--- src/rtl/fetch_unit.sv ---
// Instruction fetch: holds PC, one outstanding imem request, output reg + 1-entry skid, redirect flush.
// Latency: grant in cycle N, rvalid in N+k -> instr_valid from N+k+1.
// Backpressure: stall holds instr outputs; imem_req drops while skid full. Option: FETCH_MISALIGN_CHK_EN.
module fetch_unit #(
    parameter logic [31:0] RESET_PC  = 32'h0000_0000,
    parameter logic [31:0] NOP_INSTR = 32'h0000_0013
) (
    input  logic        clk,
    input  logic        reset,
    output logic        imem_req,
    output logic [31:0] imem_addr,
    input  logic        imem_gnt,
    input  logic        imem_rvalid,
    input  logic [31:0] imem_rdata,
    input  logic        stall,
    input  logic        redirect,
    input  logic [31:0] redirect_pc,
    output logic        instr_valid,
    output logic [31:0] instr,
    output logic [31:0] instr_pc
`ifdef FETCH_MISALIGN_CHK_EN
    ,
    output logic        fetch_misaligned
`endif
);

    typedef enum logic [1:0] {S_REQ, S_WAIT, S_DROP} state_t;

    state_t      state, state_nxt;
    logic [31:0] pc, pc_nxt;
    logic [31:0] redirect_tgt;
    logic        halt;
    logic        deliver;
    logic        consume;
    logic        skid_valid;
    logic [31:0] skid_instr;
    logic [31:0] skid_pc;

`ifdef FETCH_MISALIGN_CHK_EN
    assign redirect_tgt = redirect_pc;
    assign halt         = fetch_misaligned;

    // Sticky until reset or an aligned redirect; while set no fetch is issued.
    always_ff @(posedge clk) begin
        if (reset)
            fetch_misaligned <= 1'b0;
        else if (redirect)
            fetch_misaligned <= (redirect_pc[1:0] != 2'b00);
    end
`else
    logic unused_redirect_lsb;
    assign unused_redirect_lsb = ^redirect_pc[1:0];
    assign redirect_tgt        = {redirect_pc[31:2], 2'b00};
    assign halt                = 1'b0;
`endif

    assign imem_addr = pc;
    assign consume   = instr_valid & ~stall;

    always_comb begin
        state_nxt = state;
        pc_nxt    = pc;
        imem_req  = 1'b0;
        deliver   = 1'b0;
        case (state)
            S_REQ: begin
                imem_req = ~skid_valid & ~halt & ~reset;
                if (redirect) begin
                    pc_nxt = redirect_tgt;
                    if (imem_req & imem_gnt)
                        state_nxt = S_DROP;
                end else if (imem_req & imem_gnt) begin
                    state_nxt = S_WAIT;
                end
            end
            S_WAIT: begin
                if (imem_rvalid) begin
                    state_nxt = S_REQ;
                    if (redirect) begin
                        pc_nxt = redirect_tgt;
                    end else begin
                        deliver = 1'b1;
                        pc_nxt  = pc + 32'd4;
                    end
                end else if (redirect) begin
                    pc_nxt    = redirect_tgt;
                    state_nxt = S_DROP;
                end
            end
            S_DROP: begin
                // The in-flight response belongs to the old path; only the PC follows redirects.
                if (redirect)
                    pc_nxt = redirect_tgt;
                if (imem_rvalid)
                    state_nxt = S_REQ;
            end
            default: state_nxt = S_REQ;
        endcase
    end

    always_ff @(posedge clk) begin
        if (reset) begin
            state <= S_REQ;
            pc    <= RESET_PC;
        end else begin
            state <= state_nxt;
            pc    <= pc_nxt;
        end
    end

    always_ff @(posedge clk) begin
        if (reset || redirect) begin
            instr_valid <= 1'b0;
            instr       <= NOP_INSTR;
            skid_valid  <= 1'b0;
            if (reset) begin
                instr_pc   <= 32'h0;
                skid_instr <= 32'h0;
                skid_pc    <= 32'h0;
            end
        end else if (consume && skid_valid) begin
            instr       <= skid_instr;
            instr_pc    <= skid_pc;
            instr_valid <= 1'b1;
            // A word landing while the skid drains refills it immediately.
            if (deliver) begin
                skid_instr <= imem_rdata;
                skid_pc    <= pc;
            end else begin
                skid_valid <= 1'b0;
            end
        end else if (deliver && (!instr_valid || consume)) begin
            instr       <= imem_rdata;
            instr_pc    <= pc;
            instr_valid <= 1'b1;
        end else if (deliver) begin
            skid_instr <= imem_rdata;
            skid_pc    <= pc;
            skid_valid <= 1'b1;
        end else if (consume) begin
            instr_valid <= 1'b0;
            instr       <= NOP_INSTR;
        end
    end

endmodule

--- config.mk ---
export PLATFORM = ihp-sg13g2
export DESIGN_NAME = fetch_unit
export DESIGN_NICKNAME = d
export VERILOG_FILES = /design/src/rtl/fetch_unit.sv
export SDC_FILE = /design/constraint.sdc
export NUM_CORES = 1
export LEC_CHECK = 0
export ABC_AREA = 1
export CAP_MARGIN = 30
export CORE_MARGIN = 22
export CORE_UTILIZATION = 50
export DETAILED_ROUTE_END_ITERATION = 7
export DONT_BUFFER_PORTS = 1
export GPL_TIMING_DRIVEN = 0
export PLACE_DENSITY = 0.76
export SLEW_MARGIN = 0
export SYNTH_ARGS = -nofsm -noshare
export SYNTH_HDL_FRONTEND = slang
export SYNTH_SLANG_ARGS = --single-unit
--- constraint.sdc ---
create_clock -name clk -period 1.9 [get_ports clk]
set_clock_uncertainty 0.2 [all_clocks]
set_input_delay 0.19 -clock clk [delete_from_list [all_inputs] [get_ports clk]]
set_output_delay 0.19 -clock clk [all_outputs]
set_load 0.01 [all_outputs]
==> flow_summary.yaml <==
die:
  die_h_um: 220
  die_area_um2: 48500
  tap_cells: 0
  initial_utilization_pct: 50.8
  fp.coreArea_um2: 30600
  std_cell_rows: 46
  die_x_um: 220
  io_pins: 168
worst_setup_path:
  arrival_ns: 1.90
  path_class: "reg -> reg"
  cp_common_cell: "buf_8"
  endpoint_kind: "flip-flop"
  critical-path-slowest-cell: "dfrbpq_2"
  critPathTopFamily: "buffers and inverters"
  path_buf_inv: 9
  cpPeakStageDelay_ns: 0.19
  path_max_fanout: 8
  setup.worst_path.start_class: "flip-flop"
  path_cells: "buf_8 -> inv_2 -> nor2_2 -> nand2_2 -> buf_8 -> nor2_2 -> inv_4 -> nor2_2 -> buf_1 -> inv_2 -> a21oi_2 -> buf_8 -> buf_4 -> buf_8 -> mux2_1"
  required_ns: 1.95
power_and_ir_drop:
  power_density_nw_per_um2: 446
  vdd_drop_max_v: 0.00868
  p_total_w: 0.00914
  leakage_nw: 780
synthesis:
  synth_seq_cells: 164
  synth_ff_type: "dfrbpq_1"
  synthTopCellsByArea: "dfrbpq_1, o21ai_1, nand2_1"
  yosysTopAreaCell: "dfrbpq_1"
  avgSynthCellArea_um2: 15.2
  synth_cells: 1021
  yosysWarnings: 1
  yosysMostFrequentCell: "dfrbpq_1"
  ys_types: 29
  ys_top_cells_by_count: "dfrbpq_1, o21ai_1, nand2_1"
  synth_top_area_share_pct: 51.7
  ys_seq_area_share_pct: 51.7
  syn_area_um2: 15500
global_routing:
  metal4_usage_pct: 0.752
  grt_antenna_before_repair: 1
  grt_pass1_vias: 8398
  track_usage_pct: 11.7
  grt_use_metal2_pct: 29.7
  grt_max_degree: 17
  grt.busiest_layer: "Metal2"
  metal3_usage_pct: 17.8
  grt_pass1_wl_um: 63400
  grt_overflow_total: 0
clocking:
  cts_made_buffers: 49
  cts_max_level: 5
  clock_latency_ns: 0.38
  clockRootBuffer: "buf_8"
  cts_tree: "built"
  cts.sink_count: 164
  clock_path_buffers: 3
  clk_pin_slew_worst_paths_ns: 0.03
timing:
  fmax_mhz: 540
  drv_fanout: 1
  final-max-slew-violation-count: 0
  post-route-period-util_pct: 97.4
  timing.hold.ws_ns: 0.0373
  tightest_slew_ns: 0.517
  setup_ws_ns: 0.0498
  hold_viol_final: 0
  slew_headroom_pct: 79.4
  final.min_clock_period_ns: 1.85
  finalSetupViolCount: 0
finish:
  fill_cells: 1437
  diodes: 0
  drive_gt1_share_pct: 12.3
  nNetsFinal: 1478
  syn_to_final_growth_pct: 32.0
detailed_routing:
  drtIter0Drc: 613
  drtAntennaViolNets: 0
  via_per_inst: 6.28
  wl_metal2_um: 21600
  drc_errors: 0
  dr_total_vias: 8852
  finalWirelength_um: 43800
  dr_wl_metal3_um: 18600
  avgRoutedWirePerCell_um: 31.1
  wl_metal4_um: 3500
  dr.pass1.iters: 6
place:
  place_ws_ns: -0.363
  dp_hpwl_um: 32500
  place.gp.congestion: 0.534
  io_buffers: 0
run_status:
  violations: "max-fanout violations"
  outcome: "finished with violations"
flow_run:
  max_cap_violations: 0
worst_hold_path:
  hold_path_class: "in -> reg"
[layout by cell type, fill, tap and decap left out, drive strengths merged]
cell / instances
inv: 131
nand2b: 2
nor2: 61
a21oi: 82
nand2: 141
nor3: 16
o21ai: 152
mux2: 29
nand4: 4
dlygate4sd3: 70
xnor2: 3
buf: 236
nor4: 1
a21o: 4
and2: 1
tiehi: 164
a221oi: 15
nand3: 52
a22oi: 76
dfrbpq: 164
nand3b: 2
nor2b: 4
[report_power, final]
part / switching, W / internal (W)
Sequential: 0.0000810 / 0.00479
Combinational: 0.000337 / 0.000249
Clock: 0.00119 / 0.00250
Total: 0.00160 / 0.00754
[repair_timing]
action,CTS,global route
endpoints found under the hold margin,99,0
hold buffers,70,0
setup endpoints to repair,122,130
gates resized for setup,55,49
setup buffers,4,27
pin swaps,7,15
[flip-flops by register name, summed over array words and instances, names as in the netlist]
register / cells
imem_addr: 32
instr: 32
instr_pc: 32
instr_valid: 1
skid_instr: 32
skid_pc: 32
skid_valid: 1
state: 2
[area by class of cell]
| type | instances | area, um^2 | share of cell area [%] |
|---|---|---|---|
| clock buffer | 49 | 1500 | 7.33 |
| inverter | 127 | 708 | 3.45 |
| tie | 164 | 1190 | 5.80 |
| clock inverter | 4 | 21.8 | 0.106 |
| multi-input combinational | 645 | 6120 | 29.8 |
| timing repair buffer | 174 | 2140 | 10.4 |
| buffer | 83 | 777 | 3.78 |
| sequential | 164 | 8060 | 39.3 |
[logic make-up (layout without fill, tap and decap cells)]
family / count (synthesis) / in the layout / synth area share (%)
AOI/OAI and AO/OA: 329 / 329 / 20.7
xor gates and xnor gates: 3 / 3 / 0.280
buffers and inverters: 211 / 437 / 9.12
DFF: 164 / 164 / 51.7
muxes: 29 / 29 / 3.38
other: 1 / 164 / 0.0467
and+or+nand+nor: 284 / 284 / 14.8
[routing by layer]
metal   share of wire (%)  vias up
Metal1                  -     4219
Metal5               0.26        -
Metal4                8.0       16
Metal3                 42      530
Metal2                 49     4087
[metrics by stage]
stage	setup TNS [ns]	cells	cell area (um^2)	util, %
final	0	1410	20500	67.0
after floorplan	0	1184	16700	-
after detailed placement	-23.52	1257	17300	56.4
after global placement	-1.76	1184	16700	54.6
after global routing	-0.0933	1410	20500	67.0
after CTS	0	1384	20100	65.7
[worst min-delay path, cell delays in order]
cell,delay (ns)
nor2b_1,0.06
nor2_1,0.05
buf_2,0.15
nand2_1,0.06
a21oi_1,0.06
[worst paths after layout]
path,cells past startpoint,to,from,slack (ns)
min reg2reg,2,skid_pc[23]$_SDFFCE_PP0P_,skid_pc[23]$_SDFFCE_PP0P_,0.10
max reg2reg,15,instr_pc[28]$_SDFFCE_PP0P_,state[0]$_SDFFE_PP0P_,0.05
max,15,instr_pc[28]$_SDFFCE_PP0P_,state[0]$_SDFFE_PP0P_,0.05
min,5,instr[7]$_SDFFE_PP0P_,stall,0.04
Note: power is estimated with default switching activity, not from simulation.
